### config.mk
export PLATFORM = ihp-sg13g2
export DESIGN_NAME = instr_fetch
export DESIGN_NICKNAME = d
export VERILOG_FILES = /design/src/rtl/mips_pkg.sv /design/src/rtl/fetch_pc_next.sv /design/src/rtl/instr_fetch.sv
export SDC_FILE = /design/constraint.sdc
export NUM_CORES = 1
export LEC_CHECK = 0
export BUFFER_PORTS_ARGS = -buffer_cell sg13g2_buf_2
export CAP_MARGIN = 20
export CORE_ASPECT_RATIO = 1.5
export CORE_MARGIN = 20
export CORE_UTILIZATION = 30
export CTS_CLUSTER_DIAMETER = 40
export CTS_CLUSTER_SIZE = 7
export DETAILED_ROUTE_END_ITERATION = 7
export GPL_ROUTABILITY_DRIVEN = 1
export MAX_ROUTING_LAYER = Metal4
export PLACE_DENSITY = 0.58
export SLEW_MARGIN = 10
export SYNTH_ARGS = -nofsm -noshare
export SYNTH_HDL_FRONTEND = slang
export SYNTH_HIERARCHICAL = 1
export SYNTH_SLANG_ARGS = --single-unit
### constraint.sdc
create_clock -name clk -period 1.7 [get_ports clk]
set_clock_uncertainty 0.05 [all_clocks]
set_input_delay 0.085 -clock clk [delete_from_list [all_inputs] [get_ports clk]]
set_output_delay 0.085 -clock clk [all_outputs]
set_load 0.005 [all_outputs]
### src/rtl/mips_pkg.sv
// Shared MIPS constants, fetch-slot state encoding and instruction-field helpers.
package mips_pkg;

    localparam logic [5:0]  OPC_J       = 6'b000010;
    localparam logic [5:0]  OPC_BEQ     = 6'b000100;
    localparam logic [5:0]  OPC_ADDI    = 6'b001000;
    localparam int unsigned INSTR_BYTES = 4;

    // Occupancy of the fetch/decode slot.
    typedef enum logic {
        ST_EMPTY = 1'b0,
        ST_FULL  = 1'b1
    } slot_state_e;

    // Major opcode field of an instruction word.
    function automatic logic [5:0] opcode(input logic [31:0] word);
        return word[31:26];
    endfunction

    // Jump target: the 26-bit field is a byte address; the upper PC bits are kept.
    function automatic logic [31:0] jtarget(input logic [31:0] pc, input logic [31:0] word);
        return {pc[31:26], word[25:0]};
    endfunction

endpackage

### src/rtl/fetch_pc_next.sv
// Combinational next-PC selection: sequential pc+4, or a predecoded j target.
module fetch_pc_next
    import mips_pkg::*;
#(
    parameter bit JUMP_PREDECODE = 1'b1
) (
    input  logic [31:0] pc_i,
    input  logic [31:0] imem_data_i,
    output logic [31:0] next_pc_c_o,
    output logic        is_jump_c_o
);

    // Redirect locally on j only when predecode is enabled; pc+4 wraps modulo 2^32.
    always_comb begin
        is_jump_c_o = JUMP_PREDECODE && (opcode(imem_data_i) == OPC_J);
        next_pc_c_o = is_jump_c_o ? jtarget(pc_i, imem_data_i)
                                  : pc_i + 32'(INSTR_BYTES);
    end

endmodule

### src/rtl/instr_fetch.sv
// Fetch stage: owns the PC, captures instruction memory into the decode slot,
// honours execute-stage redirects and counts stalled cycles.
module instr_fetch
    import mips_pkg::*;
#(
    parameter logic [31:0] RESET_PC       = 32'h0000_0000,
    parameter bit          JUMP_PREDECODE = 1'b1,
    parameter int unsigned STALL_CNT_W    = 16
) (
    input  logic                   clk,
    input  logic                   reset,
    output logic [31:0]            imem_addr,
    input  logic [31:0]            imem_data,
    output logic [31:0]            instr,
    output logic [31:0]            instr_pc,
    output logic                   instr_valid,
    input  logic                   instr_ready,
    input  logic                   redirect_valid,
    input  logic [31:0]            redirect_pc,
    output logic                   fetch_err,
    output logic [STALL_CNT_W-1:0] stall_cnt
);

    slot_state_e            state_q, state_d;
    logic [31:0]            pc_q, pc_d;
    logic [31:0]            instr_q, instr_d;
    logic [31:0]            instr_pc_q, instr_pc_d;
    logic                   fetch_err_q, fetch_err_d;
    logic [STALL_CNT_W-1:0] stall_cnt_q, stall_cnt_d;

    logic [31:0]            next_pc_c;
    logic                   is_jump_unused;
    logic                   adv_c;

    fetch_pc_next #(
        .JUMP_PREDECODE (JUMP_PREDECODE)
    ) u_pc_next (
        .pc_i        (pc_q),
        .imem_data_i (imem_data),
        .next_pc_c_o (next_pc_c),
        .is_jump_c_o (is_jump_unused)
    );

    // The slot may take a new word when it is empty or decode drains it this cycle.
    assign adv_c = (state_q == ST_EMPTY) || instr_ready;

    // Next-state: redirect beats capture beats stall.
    always_comb begin
        state_d     = state_q;
        pc_d        = pc_q;
        instr_d     = instr_q;
        instr_pc_d  = instr_pc_q;
        fetch_err_d = fetch_err_q;
        stall_cnt_d = stall_cnt_q;

        if (redirect_valid) begin
            pc_d    = {redirect_pc[31:2], 2'b00};
            state_d = ST_EMPTY;
            if (redirect_pc[1:0] != 2'b00) begin
                fetch_err_d = 1'b1;
            end
        end else if (adv_c) begin
            instr_d    = imem_data;
            instr_pc_d = pc_q;
            pc_d       = next_pc_c;
            state_d    = ST_FULL;
        end else if (stall_cnt_q != {STALL_CNT_W{1'b1}}) begin
            stall_cnt_d = stall_cnt_q + STALL_CNT_W'(1);
        end
    end

    // State registers with synchronous reset.
    always_ff @(posedge clk) begin
        if (reset) begin
            state_q     <= ST_EMPTY;
            pc_q        <= RESET_PC;
            instr_q     <= 32'h0;
            instr_pc_q  <= 32'h0;
            fetch_err_q <= 1'b0;
            stall_cnt_q <= '0;
        end else begin
            state_q     <= state_d;
            pc_q        <= pc_d;
            instr_q     <= instr_d;
            instr_pc_q  <= instr_pc_d;
            fetch_err_q <= fetch_err_d;
            stall_cnt_q <= stall_cnt_d;
        end
    end

    assign imem_addr   = pc_q;
    assign instr       = instr_q;
    assign instr_pc    = instr_pc_q;
    assign instr_valid = (state_q == ST_FULL);
    assign fetch_err   = fetch_err_q;
    assign stall_cnt   = stall_cnt_q;

endmodule

==> results.md, run 1 <==
* Final hold violation count at 0
* Drt wl/cell at 26.9 um
* Total placed cells including tap cells at 1036
* Core area at 36000 um^2
* Syn-to-layout area delta at 50.6%
* Setup CP Type: reg -> reg
* CTS Buffer Depth at 3
* Crit Reg-Reg Startpoint: imem_addr[5]$_SDFFE_PP0P_
* R2R setup slack at 110 ps
* Cell variety after synth at 29
* Taps Inserted at 0
* Vias per cell at ~5.3
* Int Power at 6880 uW
* Multi-input logic area at between 4000 and 5000 um^2
* Sequential cell area at about 5600 um^2
* Synthesized cell area at about 11000 um^2
* Tmin final at 1590 ps
* R2r worst-path depth at 9
* Post-synthesis sequential area ratio at 50.8%
* Synth Flop Type: dfrbpq_1
* Buffers & Inverters on Critical Path at 1
* Final net count at 1226
* Drt first pass iters at 4
* Relative slew margins at 86.3%
* DRT Metal2 WL at about 18000 um
* Largest net degree at the start of global routing at 17
* Initial antenna violation count at 0
* Fin util at between 40% and 50%
* DRT iter0 DRCs at roughly 300
* Setup crit start kind: register
* RR Endpoint: imem_addr[22]$_SDFFE_PP0P_
* # diodes at 0
* First-pass GRT wire length at 47300 um
* Synthesized netlist cell count at 696
* Largest fanout on the critical path at 7
* RSZ-0062 raised after global routing: yes
* Routability cong. at 0.667
* WP data required at 1900 ps
* Final slew viol count at 0
* Worst slew pin tran at 343 ps
* Vias in the first global route at 6372
* Clock latency on the worst-skew pair at 370 ps
* Max Clk Rate at 0.629 GHz
* Cell-by-cell trace of the critical path: and4_1 > and3_1 > buf_1 > nand4_1 > xor2_1 > o21ai_1 > mux2_1 > nand2_1 > a21oi_1
* Outcome: finished with violations
* Drt total wl at ~31000 um
* Delay-heaviest family, CP: simple AND/OR/NAND/NOR gates
* #FFs+latches synth at 114
* Critical Path Sink: imem_addr[22]$_SDFFE_PP0P_
* Worst setup path start: imem_addr[5]$_SDFFE_PP0P_
* Pwr/cell area at 505 nW/um^2
* Clock Sinks at 114
* Worst hold path class: in -> reg
* Logic depth of the worst setup path including buffers at 9
* Cts bufs inserted at 49
* Max Used Layer: Metal4
* Cell Rows at 61
* DRC viols at 0
* LEAKAGE at between 1 and 1.5 uW
* Yosys warns at 4
* Sw Pwr at 1480 uW
* Hpwl dp at ~24000 um
* H-Tree Depth at 5
* Layout fillers at between 2k and 2.5k
* Buffers on Ports at 181
* Die Area at around 54000 um^2
* Average cell area after synthesis at around 16 um^2
* Failing checks: fanout limit
* Slowest stage delay, CP at 210 ps
* I/O pin count at 182
* Root Buffer Master: buf_8
* Die Ht at ~270 um
* Via count at 6218
* Grt ovf at 0
* Part of the power in combinational logic at 7.4%
* Max-fanout violation count at 1
* Switch share at 17.7%
* Sequential share of power at 45.6%
* DR WL Metal3 at 12700 um
* MaxCap Viol Count at 0
* Die width at 196 um
* Slowest cell on crit path: and4_1
* Maximum VDD drop at 17.0 mV
* Clock Pin Slew Worst Setup and Hold Paths at roughly 30 ps
* Routed wl Metal4 at approximately 560 um
* Clock power frac at between 40% and 50%
* DRT antenna net count at 0
* Setup Viol. Count Final at 0
* CTS tree: built
* Non-Filler Instances at 1170
* Worst Path Arrival at 1790 ps
* GRT Overall Usage at between 10% and 20%
* Share of cells above drive strength 1 at 21.2%
* Period Utilization, post-route at 93.5%
* Initial Util at ~31%
* Setup crit end kind: register
registers in the layout, summed over array words and instances, names as in the netlist:
signal and flops:
stall_cnt 16, imem_addr 32, instr_pc 32, fetch_err 1, instr_valid 1, instr 32
power by group through the flow:
stage / combinational, uW / clock [uW] / sequential (uW)
floorplan: 232 / 0 / 3850
global placement: 514 / 0 / 3840
detailed placement: 514 / 0 / 3840
CTS: 617 / 3980 / 3810
global route: 681 / 4130 / 3820
finish: 615 / 3930 / 3810
worst min-delay path by stage:
stage,start,end,slack [ps],depth (start not counted)
CTS,redirect_pc[13],imem_addr[13]$_SDFFE_PP0P_,200,4
global placement,imem_data[27],instr[27]$_SDFFE_PP0P_,210,3
global route,redirect_pc[15],imem_addr[15]$_SDFFE_PP0P_,200,4
detailed placement,redirect_pc[17],imem_addr[17]$_SDFFE_PP0P_,220,3
finish,redirect_pc[15],imem_addr[15]$_SDFFE_PP0P_,220,4
floorplan,redirect_pc[30],imem_addr[30]$_SDFFE_PP0P_,140,2
Yosys cell counts, types with 5 or more instances:
master    count  share of area [%]
mux2_1       38                6.3
and4_1        5               0.66
o21ai_1      26                2.1
nor2b_1       6               0.50
nand3_1      13                1.1
nand2_1     229                 15
and3_1        5               0.58
inv_1        11               0.54
nand4_1      17                1.7
xor2_1       14                1.8
a21oi_1     104                8.6
dfrbpq_1    114                 51
buf_2         7               0.58
and2_1        6               0.50
nor2_1       18                1.2
nor3_1        7               0.58
buf_1        40                2.6
xnor2_1      15                2.0
cells by family after synthesis:
logic type	Yosys count	synth area share, %
other	1	0.0660
AO/OA/AOI/OAI	133	11.1
AND/OR/NAND/NOR	322	23.9
XOR/XNOR	29	3.83
buffers and inverters	59	3.98
multiplexers	38	6.27
flip-flops	114	50.8
worst min-delay path: stages:
cell           delay, ps
dlygate4sd3_1        360
buf_2                 80
nand2_1               30
a21oi_1               50
placed cells by master, fill, tap and decap left out, types with 6 or more instances in the layout:
cell type        n
nand2_1        228
buf_2          189
dfrbpq_1       114
tiehi          114
a21oi_1        104
buf_1           84
dlygate4sd3_1   70
mux2_1          38
buf_8           35
o21ai_1         26
inv_1           25
nor2_1          18
nand4_1         17
buf_16          16
xnor2_1         15
xor2_1          14
nand3_1         13
nor3_1           7
nor2b_1          6
and2_1           6
per-layer routing:
metal	GRT usage, %	up-vias
Metal5	-	-
Metal4	0.0732	0
Metal3	11.1	111
Metal2	21.2	2837
Metal1	-	3270
stage by stage:
step	hold WS (ps)	setup WS, ps	TNS, ps	total power, uW	cell area (um^2)
5_1_grt	204	-1.04	-1.04	8630	16500
3_3_place_gp	212	67.5	0	4350	13800
6_report	223	111	0	8360	16500
2_1_floorplan	141	163	0	4080	11800
3_5_place_dp	216	44.9	0	4350	13800
4_1_cts	198	26.8	0	8410	16500
layout make-up:
cell class / count / share of cell area (%)
Tie cell: 114 / 5.00
Timing Repair Buffer: 346 / 21.3
Clock buffer: 49 / 9.09
Sequential cell: 114 / 33.8
Clock inverter: 14 / 0.461
Multi-Input combinational cell: 522 / 30.0
Inverter: 11 / 0.362
timing repair:
item | 4_1_cts | 5_1_grt
hold endpoints to repair | 68 | 0
hold buffers | 70 | 0
setup buffers | 0 | 1
resized for setup | 0 | 2
setup endpoints to repair | 0 | 9
No activity file was read; power rests on OpenSTA's default activity.
==> run 2, diff against run 1 <==
- CORE_ASPECT_RATIO: 1.5 -> 0.5
==> results.md, run 2 (synthesized netlist as in run 1, its figures left out) <==
* Layout fillers at 2183
* DRT antenna net count at 0
* Cell-by-cell trace of the critical path: nand4_1 > nor4_2 > nor2_1 > nor3_1 > dlygate4sd3_1
* Die Ht at ~180 um
* Max Used Layer: Metal4
* Logic depth of the worst setup path including buffers at 5
* CTS Buffer Depth at 3
* Maximum VDD drop at 23.3 mV
* Most frequent cells in the layout: 229 x nand2_1, 194 x buf_2, 114 x tiehi
* Fin util at 46.2%
* Root Buffer Master: buf_8
* Setup crit end kind: register
* Placed inst area at 13800 um^2
* Slowest stage delay, CP at about 370 ps
* Largest net degree at the start of global routing at 17
* Routed wl Metal4 at 997 um
* Share of cells above drive strength 1 at 22.5%
* R2r worst-path depth at 5
* Cts bufs inserted at 49
* Via count at 6200
* Crit Reg-Reg Startpoint: stall_cnt[12]$_SDFFE_PP0P_
* Hpwl dp at 23200 um
* DR WL Metal3 at 10600 um
* Max Clk Rate at 0.634 GHz
* CTS tree: built
* Drt wl/cell at 25.8 um
* Pwr/cell area at 505 nW/um^2
* Failing checks: fanout limit
* GRT Overall Usage at under 10%
* Worst slew pin tran at 370 ps
* Critical Path Sink: stall_cnt[0]$_SDFFE_PP0P_
* First-pass GRT wire length at about 46000 um
* Buffers & Inverters on Critical Path at 1
* Routability cong. at 0.615
* RR Endpoint: stall_cnt[0]$_SDFFE_PP0P_
* Clock latency on the worst-skew pair at 370 ps
* Drt first pass iters at 4
* Largest fanout on the critical path at 7
* Final net count at 1213
* WP data required at 1890 ps
* Max-fanout violation count at 1
* Final setup TNS at 0 ps
* Commonest non-fill, non-tap cell in the layout: nand2_1
* Taps Inserted at 0
* Worst setup path start: stall_cnt[12]$_SDFFE_PP0P_
* Setup crit start kind: register
* MaxCap Viol Count at 0
* Worst hold path class: in -> reg
* LEAKAGE at between 1 and 1.5 uW
* Cell Rows at 35
* H-Tree Depth at 5
* DRC viols at 0
* Tmin final at roughly 1600 ps
* Post-route cell area at between 15000 and 20000 um^2
* Worst Path Arrival at 1770 ps
* # diodes at 0
* Initial antenna violation count at 0
* Final hold violation count at 0
* Clock Pin Slew Worst Setup and Hold Paths at 20 ps
* Final slew viol count at 0
* Period Utilization, post-route at 92.7%
* Die width at 311 um
* Die Area at around 54000 um^2
* I/O pin count at 182
* Core area at 35800 um^2
* Slowest cell on crit path: dlygate4sd3_1
* Delay-heaviest family, CP: simple AND/OR/NAND/NOR gates
* Outcome: finished with violations
* Drt total wl at between 20000 and 30000 um
* R2R setup slack at 120 ps
* Relative slew margins at 85.3%
* DRT Metal2 WL at 18300 um
* Vias per cell at roughly 5.4
* RSZ-0062 raised after global routing: no
* Setup Viol. Count Final at 0
* Grt ovf at 0
* Setup CP Type: reg -> reg
* DRT iter0 DRCs at 304
* Clock Sinks at 114
* Syn-to-layout area delta at 50.2%
* Initial Util at 30.7%
* Vias in the first global route at around 6.4k
* Buffers on Ports at 181
-- run 2: cell type report --
type	count	area (um^2)	area share, %
inverters	11	59.9	0.363
clock buffers	49	1500	9.11
clock inverters	14	76.2	0.462
flip-flops and latches	114	5590	33.9
tie cells	114	827	5.01
multi-input cells	522	4980	30.2
repair buffers	333	3470	21.0
-- run 2: worst min-delay path, cell delays in order --
cell and delay, ps:
buf_2 110, nor2_1 70, nand4_1 50, a221oi_1 70
-- run 2: worst min-delay path by stage --
stage / startpoint / endpoint / cells past startpoint
2_1_floorplan: redirect_pc[30] / imem_addr[30]$_SDFFE_PP0P_ / 2
3_3_place_gp: imem_data[31] / instr[31]$_SDFFE_PP0P_ / 3
3_5_place_dp: redirect_pc[8] / imem_addr[8]$_SDFFE_PP0P_ / 3
4_1_cts: redirect_valid / stall_cnt[3]$_SDFFE_PP0P_ / 4
5_1_grt: redirect_valid / stall_cnt[3]$_SDFFE_PP0P_ / 4
6_report: redirect_valid / stall_cnt[3]$_SDFFE_PP0P_ / 4
-- run 2: power by group --
group	switching [uW]	internal (uW)	total, uW
registers	52.8	3770	3820
clock network	1120	2810	3930
logic	295	301	596
-- run 2: timing repair --
item / 4_1_cts / 5_1_grt
setup endpoints to repair: 0 / 14
gates resized for setup: 0 / 7
endpoints found under the hold margin: 67 / 0
setup buffers: 0 / 2
hold buffers: 68 / 0
-- run 2: layer usage --
| layer | vias up | global-route usage (%) |
|---|---|---|
| Metal1 | 3229 | - |
| Metal5 | - | - |
| Metal4 | 0 | 0 |
| Metal2 | 2813 | 20.6 |
| Metal3 | 158 | 9.44 |
-- run 2: stage by stage --
| stage | instances | setup slack (ps) | hold slack (ps) | power, uW |
|---|---|---|---|---|
| 2_1_floorplan | 809 | 163 | 141 | 4080 |
| 3_3_place_gp | 1024 | 93.2 | 216 | 4340 |
| 3_5_place_dp | 1024 | 72.7 | 215 | 4340 |
| 4_1_cts | 1155 | 41.8 | 5.22 | 8400 |
| 5_1_grt | 1157 | 11.4 | 31.5 | 8610 |
| 6_report | 1157 | 124 | 21.1 | 8340 |
==> run 3, diff against run 2 <==
- CELL_PAD_IN_SITES_DETAIL_PLACEMENT: default -> 1
- CELL_PAD_IN_SITES_GLOBAL_PLACEMENT: default -> 2
- PLACE_DENSITY: 0.58 -> 0.81
- SYNTH_HIERARCHICAL: 1 -> default
- clock period: 1.7 -> 1.6 ns (I/O delays scaled with it)
==> results.md, run 3 <==
* Yosys warns at 1
* Failing checks: fanout limit
* Post-synthesis compound-gate area fraction at 13.8%
* Setup Viol. Count Final at 0
* Hold_ws at 26.9 ps
* Final setup TNS at 0 ps
* Post-synthesis simple-gate area fraction at between 20 and 25%
* Maximum VDD drop at 5.39 mV
* Sw Pwr at about 1600 uW
* Clock Sinks at 114
* Cell-by-cell trace of the critical path: and4_2 > and4_1 > nand4_1 > a21o_1 > a21o_1
* Post-synthesis mux area share at 0.496%
* GRT Metal4 Usage at 0.0795%
* Final hold violation count at 0
* WP data required at 1800 ps
* Max-fanout violation count at 1
* Post-synth top area cell: dfrbpq_1
* Switch share at 18.3%
* CTS tree: built
* Cell variety after synth at 35
* Synth Flop Type: dfrbpq_1
* Core area at ~36000 um^2
* Commonest non-fill, non-tap cell in the layout: buf_2
* Clock latency on the worst-skew pair at 370 ps
* Hold depth at 4
* Fin util at between 40 and 50%
* Syn-to-layout area delta at 46.3%
* Cell Rows at 35
* Pwr/cell area at 557 nW/um^2
* Gr busiest metal: Metal2
* GRT Overall Usage at 11.4%
* Root Buffer Master: buf_8
* DRT iter0 DRCs at 315
* XOR/XNOR Fraction of Synth Area at 3.70%
* Post-synthesis sequential area ratio at 50.9%
* Layout fillers at 2489
* CTS Buffer Depth at 3
* Sequential cell area at 5580 um^2
* Max Clk Rate at between 0.6 and 0.7 GHz
* Buffers on Ports at roughly 180
* Initial antenna violation count at 0
* Clock power frac at 47.0%
* Area contributors post-synth: dfrbpq_1 51%, nand2_1 10%, a21oi_1 6.4%, o21ai_1 3.1%, a221oi_1 2.5%
* Clock Pin Slew Worst Setup and Hold Paths at approximately 20 ps
* Vias in the first global route at roughly 7k
* Post-CTS Setup Inserts at 0
* Final slew viol count at 0
* #FFs+latches synth at 114
* Setup crit start kind: register
* Outcome: finished with violations
* Vias per cell at 5.56
* Worst hold path class: in -> reg
* Die Area at 54400 um^2
* RR Endpoint: imem_addr[30]$_SDFFE_PP0P_
* First-pass GRT wire length at between 50000 and 60000 um
* Most common cell in the synthesized netlist: nand2_1
* Final net count at between 1k and 1.5k
* Drt total wl at roughly 34000 um
* Largest family of logic cells by synthesized area: simple AND/OR/NAND/NOR gates
* Taps Inserted at 0
* Setup crit end kind: register
* Int Power at between 7000 and 8000 uW
* Most frequent cells in the layout: 186 x buf_2, 155 x nand2_1, 114 x dfrbpq_1, 114 x tiehi, 78 x a21oi_1
* Placed inst area at 13400 um^2
* Via count at 6254
* Share of the synthesized area in the top cell type at 50.9%
* Synthesized cell area at 11000 um^2
* Worst slew pin tran at 394 ps
* Post-route cell area at 16100 um^2
* I/O pin count at around 180
* Logic depth of the worst setup path including buffers at 5
* Slowest cell on crit path: and4_2
* Tmin final at between 1000 and 1500 ps
* Hold Crit Start: redirect_valid
* Part of the power in combinational logic at 7.4%
* Period Utilization, post-route at 90.7%
* # diodes at 0
* Drt first pass iters at 4
* Metal3 usage at 11.9%
* H-Tree Depth at 5
* Relative slew margins at 84.3%
* Synth top cells by count: 155 x nand2_1, 114 x dfrbpq_1, 78 x a21oi_1, 38 x o21ai_1
* Sequential share of power at 45.6%
* LEAKAGE at 1.23 uW
* WHS Endpoint: imem_addr[7]$_SDFFE_PP0P_
* R2r worst-path depth at 5
* Grt ovf at 0
* Cts bufs inserted at 49
* R2R setup slack at 150 ps
* Worst Path Arrival at 1650 ps
* Largest net degree at the start of global routing at 17
* Hpwl dp at about 26000 um
* DRT antenna net count at 0
* Crit Reg-Reg Startpoint: imem_addr[5]$_SDFFE_PP0P_
* Delay-heaviest family, CP: simple AND/OR/NAND/NOR gates
* Die width at 311 um
* Share of cells above drive strength 1 at 22.0%
* Synthesized netlist cell count at 677
* Buffers & Inverters on Critical Path at 0
* Initial Util at 30.7%
* CP most frequent cell: a21o_1
* DRC viols at 0
* Die Ht at between 150 and 200 um
* Largest fanout on the critical path at 7
* MaxCap Viol Count at 0
* Multi-input logic area at 4690 um^2
* Routability cong. at 0.615
* Average cell area after synthesis at 16.2 um^2
* Metal2 usage at 22.2%
* Slowest stage delay, CP at 310 ps
* Setup CP Type: reg -> reg
* RSZ-0062 raised after global routing: no
* Drt wl/cell at between 30 and 40 um
[run 3: cell type report]
cell class	count	area share [%]
clock buffer	49	9.36
tie	114	5.15
clock inverter	14	0.474
multi-input combinational	494	29.2
inverter	13	0.440
sequential	114	34.8
timing repair buffer	327	20.6
[run 3: timing repair]
item,in CTS,in global routing
endpoints found under the hold margin,65,0
gates resized for setup,0,1
hold buffers,65,0
endpoints found under the setup margin,0,4
[run 3: per-stage QoR]
stage,power [uW],instances,worst slack (ps)
floorplan,4370,790,351
global placement,4660,997,102
detailed placement,4670,997,73.2
CTS,9000,1125,72.0
global route,9240,1125,71.5
finish,8950,1125,149
[run 3: kinds of logic (layout without fill, tap and decap cells)]
kind of cell,after synthesis,in the layout
other,1,114
XOR/XNOR,28,28
AO/OA/AOI/OAI,151,151
flip-flops,114,114
buffers and inverters,68,403
multiplexers,3,3
AND/OR/NAND/NOR,312,312
[run 3: worst max-delay path by stage]
stage / start / endpoint
final: imem_addr[5]$_SDFFE_PP0P_ / imem_addr[30]$_SDFFE_PP0P_
after global routing: imem_addr[16]$_SDFFE_PP0P_ / imem_addr[23]$_SDFFE_PP0P_
after CTS: instr_valid$_SDFFE_PP0P_ / stall_cnt[11]$_SDFFE_PP0P_
after detailed placement: instr_valid$_SDFFE_PP0P_ / stall_cnt[11]$_SDFFE_PP0P_
after global placement: instr_valid$_SDFFE_PP0P_ / stall_cnt[11]$_SDFFE_PP0P_
after floorplan: imem_addr[3]$_SDFFE_PP0P_ / imem_addr[23]$_SDFFE_PP0P_
[run 3: worst min-delay path, cell delays in order]
cell and delay [ps]:
buf_2 90, buf_1 110, nand2_1 60, a221oi_1 70
[run 3: per-layer routing]
| layer | share of wire (%) | wire (um) |
|---|---|---|
| Metal5 | 0 | 0 |
| Metal4 | 2.8 | 941 |
| Metal3 | 40 | 13400 |
| Metal2 | 58 | 19600 |
[run 3: power groups by stage]
stage,registers (uW),clock network [uW],logic [uW]
floorplan,4100,0,267
global placement,4110,0,549
detailed placement,4110,0,556
CTS,4090,4260,659
global route,4100,4420,733
finish,4090,4210,659
